### src/rtl/bcd_pkg.sv
`default_nettype none
// ============================================================================
// Module   : bcd_pkg
// Brief    : Shared BCD digit width, bounds and digit type.
// Revision : 1.0 - initial release
// ============================================================================
package bcd_pkg;

    localparam int BCD_W = 4;
    localparam logic [BCD_W-1:0] BCD_MAX = 4'd9;
    localparam logic [BCD_W-1:0] BCD_MIN = 4'd0;

    typedef logic [BCD_W-1:0] digit_t;

endpackage : bcd_pkg
`default_nettype wire

### src/rtl/bcd_digit.sv
`default_nettype none
// ============================================================================
// Module   : bcd_digit
// Brief    : One BCD decade with load, increment and decrement, plus carry/borrow.
// Revision : 1.0 - initial release
// ============================================================================
module bcd_digit
    import bcd_pkg::*;
(
    input  logic   clk,
    input  logic   rst_asyn,
    input  logic   inc,
    input  logic   dec,
    input  logic   load,
    input  digit_t load_digit,
    output digit_t digit,
    output logic   carry,
    output logic   borrow
);

    // Carry/borrow are combinational so the whole chain settles in one cycle.
    assign carry  = inc && (digit == BCD_MAX);
    assign borrow = dec && (digit == BCD_MIN);

    always_ff @(posedge clk or negedge rst_asyn) begin
        if (!rst_asyn) begin
            digit <= BCD_MIN;
        end else if (load) begin
            digit <= (load_digit > BCD_MAX) ? BCD_MIN : load_digit;
        end else if (inc) begin
            digit <= (digit >= BCD_MAX) ? BCD_MIN : digit + 4'd1;
        end else if (dec) begin
            digit <= (digit == BCD_MIN || digit > BCD_MAX) ? BCD_MAX : digit - 4'd1;
        end
    end

endmodule : bcd_digit
`default_nettype wire

### src/rtl/bcd_updown_counter.sv
`default_nettype none
// ============================================================================
// Module   : bcd_updown_counter
// Brief    : Cascaded DIGITS-decade BCD up/down counter with load and tc pulse.
//            Define BCD_SATURATE_EN to saturate at the bounds instead of wrapping.
// Revision : 1.0 - initial release
// ============================================================================
module bcd_updown_counter
    import bcd_pkg::*;
#(
    parameter int DIGITS = 4
) (
    input  logic                  clk,
    input  logic                  rst_asyn,
    input  logic                  en,
    input  logic                  up,
    input  logic                  load,
    input  logic [4*DIGITS-1:0]   load_val,
    output logic [4*DIGITS-1:0]   Q_out,
    output logic                  tc,
    output logic                  load_err
);

    digit_t      digits [DIGITS];
    logic [DIGITS:0] inc_chain;
    logic [DIGITS:0] dec_chain;

    logic step_up;
    logic step_dn;
    logic hi_max;
    logic hi_min;
    logic bad_digit;
    logic tc_next;

    assign step_up = en && up && !load;
    assign step_dn = en && !up && !load;

    // hi_* look only at digits above digit 0; they detect the bound one step away.
    always_comb begin
        hi_max    = 1'b1;
        hi_min    = 1'b1;
        bad_digit = 1'b0;
        for (int i = 1; i < DIGITS; i++) begin
            hi_max = hi_max && (digits[i] == BCD_MAX);
            hi_min = hi_min && (digits[i] == BCD_MIN);
        end
        for (int i = 0; i < DIGITS; i++) begin
            bad_digit = bad_digit || (load_val[BCD_W*i +: BCD_W] > BCD_MAX);
        end
    end

`ifdef BCD_SATURATE_EN
    logic all_max;
    logic all_min;

    assign all_max      = hi_max && (digits[0] == BCD_MAX);
    assign all_min      = hi_min && (digits[0] == BCD_MIN);
    assign inc_chain[0] = step_up && !all_max;
    assign dec_chain[0] = step_dn && !all_min;
    assign tc_next      = (step_up && hi_max && (digits[0] == BCD_MAX - 4'd1)) ||
                          (step_dn && hi_min && (digits[0] == BCD_MIN + 4'd1));
`else
    assign inc_chain[0] = step_up;
    assign dec_chain[0] = step_dn;
    assign tc_next      = inc_chain[DIGITS] || dec_chain[DIGITS];
`endif

    generate
        for (genvar g = 0; g < DIGITS; g++) begin : g_digit
            bcd_digit u_digit (
                .clk        (clk),
                .rst_asyn   (rst_asyn),
                .inc        (inc_chain[g]),
                .dec        (dec_chain[g]),
                .load       (load),
                .load_digit (load_val[BCD_W*g +: BCD_W]),
                .digit      (digits[g]),
                .carry      (inc_chain[g+1]),
                .borrow     (dec_chain[g+1])
            );
            assign Q_out[BCD_W*g +: BCD_W] = digits[g];
        end
    endgenerate

    always_ff @(posedge clk or negedge rst_asyn) begin
        if (!rst_asyn) begin
            tc       <= 1'b0;
            load_err <= 1'b0;
        end else begin
            tc       <= tc_next;
            load_err <= load && bad_digit;
        end
    end

endmodule : bcd_updown_counter
`default_nettype wire

### config.mk
export PLATFORM = asap7
export DESIGN_NAME = bcd_updown_counter
export DESIGN_NICKNAME = d
export VERILOG_FILES = /design/src/rtl/bcd_pkg.sv /design/src/rtl/bcd_digit.sv /design/src/rtl/bcd_updown_counter.sv
export SDC_FILE = /design/constraint.sdc
export NUM_CORES = 1
export LEC_CHECK = 0
export BUFFER_PORTS_ARGS = -buffer_cell BUFx2_ASAP7_75t_R
export CAP_MARGIN = 25
export CORE_MARGIN = 2.5
export CORE_UTILIZATION = 55
export CORNER = TC
export CTS_CLUSTER_SIZE = 24
export DETAILED_ROUTE_END_ITERATION = 6
export GPL_ROUTABILITY_DRIVEN = 1
export GPL_TIMING_DRIVEN = 0
export PLACE_DENSITY_LB_ADDON = 0.3
export SLEW_MARGIN = 20
export SYNTH_ARGS = -nofsm -noshare
export SYNTH_HDL_FRONTEND = slang
export SYNTH_HIERARCHICAL = 1
export SYNTH_MINIMUM_KEEP_SIZE = 0
export SYNTH_SLANG_ARGS = --single-unit
### constraint.sdc
# times in ps, capacitances in fF
create_clock -name clk -period 800 [get_ports clk]
set_input_delay 200 -clock clk [delete_from_list [all_inputs] [get_ports clk]]
set_output_delay 200 -clock clk [all_outputs]
set_load 0.5 [all_outputs]
==> results.toml, run 1 <==
[power_and_ir_drop]
leakagePower_nw = 26.5
vdd_drop_max_mv = 0.622
power_density_mw_per_mm2 = 2400
p_total_w = 0.0000788

[clock_network]
htree_num_levels = 1
clk_pin_slew_ps = 29
cts_tree = "done"
root_buffer = "BUFx2"
cts-resized-gates = 0
cts_buffer_depth = 2
postCtsSetupBuffers = 0
cts_made_buffers = 3
clk_latency_ps = 45
clock-sinks = 18
postCtsHoldBufs = 0

[routing]
m4_wirelength_microns = 75
post_drt_wl_per_cell_microns = 1.79
routed_wl_microns = 606
drt-m2-wl_microns = 224
ant_nets = 0
firstDrtPassIters = 4
drtIter0Drc = 157
drc = 0
wl_m3_microns = 285
viasPerCell = 7.09
highest_layer = "M5"
vias = 2403

[worst_setup_path]
cpMaxStageDelayCell = "AND5x1"
crit_path_frequent_cell = "BUFx6f"
cp_num_buf_inv = 6
endpoint_kind = "flop"
critPathArrivalTime_ps = 712
cp_data_required_time_ps = 840
cp-start-kind = "primary input"
criticalPathCategory = "in -> reg"
cp_slowest_stage_delay_ps = 55
critical_path.cell_chain = "BUFx2 > INVx1 > AND3x1 > BUFx6f > AND4x1 > BUFx6f > AND5x1 > BUFx6f > AND5x1 > BUFx6f > NOR2x2 > AND3x1 > OA21x2 > OR4x1 > OA211x2"
path_max_fanout = 21
worst_path_dominant_cell_family = "simple AND/OR/NAND/NOR gates"

[synthesis]
synth_warnings = 36
synthCells = 234
synth_largest_area_cell = "DFFASRHQNx1"
syn_avg_cell_area_sq_um = 0.118
synthTopCellsByArea = "DFFASRHQNx1, OA211x2, AO21x1, OA21x2, AND3x1"
synth-seq-cells = 18
synth_cell_types = 32
syn_area_sq_um = 27.6
synth_seq_area_share_pct = 24.7
yosys.area.top_type_share_pct = 24.7

[cells_and_area]
antenna_cells = 0
layout_common_cells = "BUFx2, AO21x1, INVx1"
fin_nets = 311
final_common_cell = "BUFx2"
layout-drive-gt1-share_pct = 42.2
syn_to_final_growth_pct = 18.8

[timing]
maxSlewHeadroom_pct = 74.4
fmax_mhz = 1490
tightest_slew_ps = 81.9
fin_crit_sh_pct = 84.0
drv_slew = 0
fin_tns_setup_ps = 0
clock_skew_ps = 3.37
rsz0062_at_grt = "no"
hold_viol_final = 0
setup_viol = 0
layout_min_cycle_time_ps = 672

[placed_design]
port_buffers = 38
place_congestion = 0.547
dp_hpwl_microns = 481

[global_routing]
track_usage_pct = 4.95
grt_remaining_overflow = 0
grt_pass1_vias = 2120
grt_pass1_wl_microns = 995
grt_max_degree = 22

[floorplanning]
die_height_microns = 12.1
die_w_microns = 12.1
die-area_sq_um = 146
row_count = 25
start_util_pct = 58.3
design.portCount = 39
core_area_sq_um = 47.4

[status]
status = "completed"

[min_path]
hold_path_class = "reg -> reg"

[run]
cap_violations = 0
[Yosys cell counts, drive strengths merged]
master / count
DFFASRHQN: 18
AND2: 2
AO32: 5
AND5: 9
BUF: 13
AOI21: 5
OR2: 2
NAND2: 5
AO21: 27
OA211: 21
OR3: 12
OA21: 15
TIEHI: 5
OR4: 10
AND3: 16
INV: 35
AND4: 13
AO221: 1
XOR2: 8
NOR2: 12
[worst reg2reg max path, stage by stage (launching register included)]
cell and delay, ps:
DFFASRHQNx1 85, AND2x2 36, AND4x1 48, BUFx6f 30, AND5x1 56, BUFx6f 31
AND5x1 55, BUFx6f 31, NOR2x2 14, AND3x1 19, OA21x2 24, OR4x1 36
OA211x2 38
[layer usage]
layer  vias to the layer above  global-route usage (%)
M1                         942                       -
M2                        1264                    11.2
M3                         176                    9.09
M4                          21                    2.63
M5                           0                    1.23
M6                           0                       0
M7                           -                       0
[kinds of logic (layout without fill, tap and decap cells)]
kind of cell / after synthesis / after routing / synth area share, %
xor+xnor: 8 / 8 / 4.80
buf+inv: 48 / 90 / 13.0
other cells: 5 / 18 / 0.792
flops: 18 / 18 / 24.7
simple gates: 81 / 81 / 29.0
compound gates: 74 / 74 / 27.7
[per-stage QoR]
step / std cells / worst slack [ps] / hold slack [ps] / cell area (sq um) / utilization [%]
after floorplan: 247 / 162 / 89.7 / 28.2 / -
after CTS: 339 / 131 / 91.8 / 32.8 / 69.2
after global placement: 335 / 84.2 / 92.6 / 32.4 / 68.4
after global routing: 339 / 114 / 95.1 / 32.8 / 69.2
after detailed placement: 335 / 81.4 / 92.6 / 32.4 / 68.4
final: 339 / 128 / 91.1 / 32.8 / 69.2
[flip-flops by register name, summed over array words and instances (netlist names)]
signal	count
g_digit.u_digit/digit	16
load_err	1
tc	1
[final timing paths]
check,from,to,slack [ps],cells past startpoint
setup reg to reg,g_digit[0].u_digit/digit[1],g_digit[3].u_digit/digit[2],292,12
min in group asynchronous,rst_asyn,g_digit[0].u_digit/digit[2],157,1
max in group asynchronous,rst_asyn,g_digit[1].u_digit/digit[2],622,1
hold / removal,g_digit[0].u_digit/digit[2],g_digit[0].u_digit/digit[2],91,3
hold reg to reg,g_digit[0].u_digit/digit[2],g_digit[0].u_digit/digit[2],91,3
setup / recovery,load,g_digit[3].u_digit/digit[2],128,15
[cell type report]
type,count,area [sq um]
fillers,273,14.6
clock buffers,4,0.394
inverters,35,2.00
flip-flops and latches,18,6.82
tie cells,18,0.787
well taps,50,1.46
repair buffers,38,2.77
multi-input cells,163,17.0
plain buffers,13,1.59
[power breakdown]
group          switching, W  internal, W  leakage [nW]   total, W
Sequential       0.00000371    0.0000225          3.00  0.0000263
Combinational     0.0000176    0.0000189          23.0  0.0000366
Clock            0.00000789   0.00000804         0.443  0.0000159
Total             0.0000292    0.0000495          26.5  0.0000788
No activity file was read; power rests on OpenSTA's default activity.
==> run 2, diff against run 1 <==
--- a/config.mk
+++ b/config.mk
@@ -8,7 +8,7 @@
 export BUFFER_PORTS_ARGS = -buffer_cell BUFx2_ASAP7_75t_R
 export CAP_MARGIN = 25
 export CORE_MARGIN = 2.5
-export CORE_UTILIZATION = 55
+export CORE_UTILIZATION = 51
 export CORNER = TC
 export CTS_CLUSTER_SIZE = 24
 export DETAILED_ROUTE_END_ITERATION = 6
==> constraint.sdc (replaced) <==
# times in ps, capacitances in fF
create_clock -name clk -period 540 [get_ports clk]
set_input_delay 135 -clock clk [delete_from_list [all_inputs] [get_ports clk]]
set_output_delay 135 -clock clk [all_outputs]
set_load 0.5 [all_outputs]
==> results.toml, run 2 (synthesis results as in run 1) <==
[status]
status = "completed"

[worst_setup_path]
criticalPathCategory = "in -> reg"
critical_path.cell_chain = "BUFx4f > INVx2 > AND3x4 > BUFx6f > AND4x2 > BUFx6f > AND5x2 > BUFx6f > AND5x2 > BUFx6f > NOR2x2 > AND3x1 > OA21x2 > OR4x1 > OA211x2"
worstReg2RegStart = "g_digit[0].u_digit/digit[0]"
cpMaxStageDelayCell = "AND5x2"
path_max_fanout = 21
cp.depth = 15
rrSetupSlack_ps = 72
reg2regPathDepth = 12
endpoint = "g_digit[3].u_digit/digit[2]"
cp_slowest_stage_delay_ps = 47
critPathArrivalTime_ps = 572
crit_path_frequent_cell = "BUFx6f"
crit_path_start = "load"
cp_num_buf_inv = 6
worst_path_dominant_cell_family = "simple AND/OR/NAND/NOR gates"
r2r_end = "g_digit[3].u_digit/digit[2]"
cp-start-kind = "primary input"
endpoint_kind = "flop"
cp_data_required_time_ps = 578

[min_path]
hold_start = "g_digit[0].u_digit/digit[2]"
hold_path_class = "reg -> reg"

[timing]
drv_slew = 0
fmax_mhz = 1870
hold_viol_final = 0
setup_viol = 0
fin_crit_sh_pct = 98.9
tightest_slew_ps = 89.8
fin_tns_setup_ps = 0
holdWs_ps = 91.3
maxSlewHeadroom_pct = 71.9
layout_min_cycle_time_ps = 534
clock_skew_ps = 3.64

[power_and_ir_drop]
power_density_mw_per_mm2 = 3280
vdd_drop_max_mv = 0.969
leakagePower_nw = 28.1

[floorplanning]
start_util_pct = 54.0
die-area_sq_um = 153
die_w_microns = 12.4
design.portCount = 39
row_count = 26
die_height_microns = 12.4
core_area_sq_um = 51.2

[routing]
drc = 0
ant_nets = 0
viasPerCell = 7.01
firstDrtPassIters = 4
drtIter0Drc = 194
post_drt_wl_per_cell_microns = 1.81
routed_wl_microns = 629
vias = 2433

[global_routing]
grt_pass1_wl_microns = 1000
track_usage_pct = 4.87
grt_max_degree = 22
grt_remaining_overflow = 0
grt_pass1_vias = 2160

[clock_network]
clk_latency_ps = 44
cts_tree = "done"
clock-sinks = 18
cts_buffer_depth = 2
htree_num_levels = 1
cts_made_buffers = 3
clk_pin_slew_ps = 29
root_buffer = "BUFx2"

[cells_and_area]
largest_reg_flops = 16
fillerInstances = 303
largest-register = "g_digit.u_digit/digit"
reg_top3 = "g_digit.u_digit/digit: 16 flops, load_err: 1 flops, tc: 1 flops"
final_area_sq_um = 33.8
fin_nets = 318
final_common_cell = "BUFx2"
syn_to_final_growth_pct = 22.5
layout-drive-gt1-share_pct = 45.1
antenna_cells = 0
layout_common_cells = "BUFx2, AO21x1, INVx1, OA211x2"

[placed_design]
port_buffers = 38
dpl_cell_area_sq_um = 33.0
place_congestion = 0.566
dp_hpwl_microns = 493

[run]
cap_violations = 0
-- run 2: worst min path at each step --
stage,end,slack [ps],cells after the start
floorplan,g_digit[0].u_digit/digit[2],90,3
global placement,g_digit[0].u_digit/digit[2],92,3
global route,g_digit[0].u_digit/digit[2],93,1
detailed placement,g_digit[0].u_digit/digit[2],92,3
finish,g_digit[0].u_digit/digit[2],91,3
CTS,g_digit[0].u_digit/digit[2],92,3
-- run 2: area by class of cell --
cell class,count,area [sq um],share of cell area (%)
multi-input combinational,163,17.5,51.6
tie,18,0.787,2.33
timing repair buffer,45,3.43,10.1
inverter,35,2.01,5.95
tap,52,1.52,4.48
clock buffer,3,0.219,0.646
sequential,18,6.82,20.2
buffer,13,1.59,4.70
-- run 2: where the power goes --
part           leakage [nW]   total, W  internal [W]  switching, W
Combinational          24.9  0.0000550     0.0000284     0.0000266
Sequential             3.00  0.0000391     0.0000334    0.00000564
Clock                 0.205  0.0000168    0.00000580     0.0000110
Total                  28.1   0.000111     0.0000676     0.0000433
-- run 2: through the flow --
stage | utilization [%] | setup slack, ps | std cells | power [W]
global route | 66.1 | -0.277 | 347 | 0.000115
detailed placement | 64.4 | -77.6 | 337 | 0.0000945
global placement | 64.4 | -76.1 | 337 | 0.0000942
finish | 66.1 | 5.71 | 347 | 0.000111
floorplan | - | 0.739 | 247 | 0.0000813
CTS | 65.1 | 5.92 | 341 | 0.000111
-- run 2: worst register-to-register path: stages, from the launching register on --
cell	delay (ps)
DFFASRHQNx1	89
INVx3	30
AND4x2	48
BUFx6f	25
AND5x2	48
BUFx6f	22
AND5x2	45
BUFx6f	25
NOR2x2	14
AND3x1	20
OA21x2	24
OR4x1	36
OA211x2	38
-- run 2: routing by layer --
metal / vias up / track usage [%] / routed length [microns]
M2: 1290 / 11.2 / 244
M5: 0 / 1.05 / 20
M6: 0 / 0 / 0
M4: 28 / 2.05 / 67
M1: 956 / - / -
M3: 159 / 9.32 / 298
M7: - / 0 / 0
-- run 2: timing repair --
item | in CTS | in global routing
setup buffers | 1 | 6
resized for setup | 3 | 0
endpoints found under the setup margin | 4 | 1
hold buffers | 0 | 0
==> run 3, diff against run 2 <==
--- a/config.mk
+++ b/config.mk
@@ -7,6 +7,7 @@
 export LEC_CHECK = 0
 export BUFFER_PORTS_ARGS = -buffer_cell BUFx2_ASAP7_75t_R
 export CAP_MARGIN = 25
+export CORE_ASPECT_RATIO = 1.25
 export CORE_MARGIN = 2.5
 export CORE_UTILIZATION = 51
 export CORNER = TC
==> results.toml, run 3 (synthesis results as in run 1) <==
[status]
status = "completed"

[floorplanning]
die_w_microns = 11.6
die_height_microns = 13.2
die-area_sq_um = 153
core_area_sq_um = 51.2
design.portCount = 39
row_count = 29
start_util_pct = 54.0

[worst_setup_path]
path_max_fanout = 21
reg2regPathDepth = 12
criticalPathCategory = "in -> reg"
cp-start-kind = "primary input"
critPathArrivalTime_ps = 574
endpoint_kind = "flop"
cp_data_required_time_ps = 580

[cells_and_area]
fin_nets = 317
reg_top3 = "g_digit.u_digit/digit: 16 flops, load_err: 1 flops, tc: 1 flops"
final-instance-count-excl-fill = 353
layout_common_cells = "BUFx2, AO21x1, INVx1, OA211x2"
largest_reg_flops = 16
largest-register = "g_digit.u_digit/digit"
syn_to_final_growth_pct = 23.5
final_common_cell = "BUFx2"
layout-drive-gt1-share_pct = 45.1
antenna_cells = 0

[routing]
m4_wirelength_microns = 78
firstDrtPassIters = 4
vias = 2425
drc = 0
drt-m2-wl_microns = 216
drtIter0Drc = 117
routed_wl_microns = 650
wl_m3_microns = 323
ant_nets = 0
viasPerCell = 6.87
post_drt_wl_per_cell_microns = 1.84

[global_routing]
grt_pass1_vias = 2239
track_usage_pct = 4.96
grt_pass1_wl_microns = 1040
grt_max_degree = 22
grt_remaining_overflow = 0

[min_path]
hold_path_class = "reg -> reg"
hold-path-cell-count = 3

[clock_network]
cts_buffer_depth = 2
postCtsHoldBufs = 0
cts_made_buffers = 3
clk_pin_slew_ps = 30
htree_num_levels = 1
clk_latency_ps = 44
root_buffer = "BUFx2"
clock-sinks = 18
cts_tree = "done"

[timing]
clock_skew_ps = 3.38
maxSlewHeadroom_pct = 72.2
tightest_slew_ps = 89.0
hold_viol_final = 0
layout_min_cycle_time_ps = 534
fmax_mhz = 1870
drv_slew = 0
setup_viol = 0
fin_crit_sh_pct = 99.0
holdWs_ps = 91.7

[power_and_ir_drop]
vdd_drop_max_mv = 0.818
leakagePower_nw = 28.1
p_total_w = 0.000118
power_density_mw_per_mm2 = 3460

[placed_design]
dp_cells = 343
place_congestion = 0.546
dp_hpwl_microns = 504
port_buffers = 38

[run]
cap_violations = 0
## run 3: cell types whose count changed in the layout (fill, tap and decap cells not counted)
cell,change
BUFx3,-1
BUFx8,+1
## run 3: power by group
group	switching, W	leakage, nW	internal (W)
clock	0.0000118	0.443	0.0000119
combinational	0.0000268	24.7	0.0000283
sequential	0.00000571	3.00	0.0000334
## run 3: worst paths after layout
check	slack, ps	from	to
max in group asynchronous	424	rst_asyn	g_digit[2].u_digit/digit[3]
worst min register to register	92	g_digit[0].u_digit/digit[2]	g_digit[0].u_digit/digit[2]
worst max register to register	72	g_digit[0].u_digit/digit[0]	g_digit[3].u_digit/digit[2]
worst max-delay path	6	load	g_digit[3].u_digit/digit[2]
min in group asynchronous	92	rst_asyn	g_digit[0].u_digit/digit[2]
worst min-delay path	92	g_digit[0].u_digit/digit[2]	g_digit[0].u_digit/digit[2]
## run 3: layer usage
| layer | GRT usage, % | vias up | part of all wire (%) |
|---|---|---|---|
| M7 | 0 | - | 0 |
| M6 | 0 | 0 | 0 |
| M5 | 2.06 | 0 | 4.8 |
| M4 | 2.02 | 18 | 12 |
| M3 | 9.86 | 160 | 50 |
| M2 | 10.2 | 1290 | 33 |
| M1 | - | 957 | - |
## run 3: final cells by class
cell class	count	area, sq um
plain buffers	13	1.59
clock buffers	4	0.394
fillers	294	17.1
inverters	35	2.01
multi-input cells	163	17.5
flip-flops and latches	18	6.82
well taps	58	1.69
tie cells	18	0.787
repair buffers	44	3.34
## run 3: worst max-delay path, cell delays in order
cell	delay (ps)
BUFx4f	26
INVx2	15
AND3x4	30
BUFx6f	22
AND4x2	44
BUFx6f	21
AND5x2	45
BUFx6f	23
AND5x2	47
BUFx6f	26
NOR2x2	13
AND3x1	20
OA21x2	23
OR4x1	37
OA211x2	38
## run 3: timing repair
action                     in CTS  in global routing
gates resized for setup         3                  0
setup endpoints to repair       4                  1
setup buffers                   1                  5
pin swaps                       0                  0
## run 3: per-stage QoR
step                      area (sq um)  utilization [%]  setup WS (ps)  TNS [ps]
after floorplan                   28.7                -          0.739         0
after global placement            33.1             64.7          -76.2      -279
after detailed placement          33.1             64.7          -79.9      -293
after CTS                         33.7             65.8           6.86         0
after global routing              34.1             66.7         -0.368    -0.368
final                             34.1             66.7           5.60         0
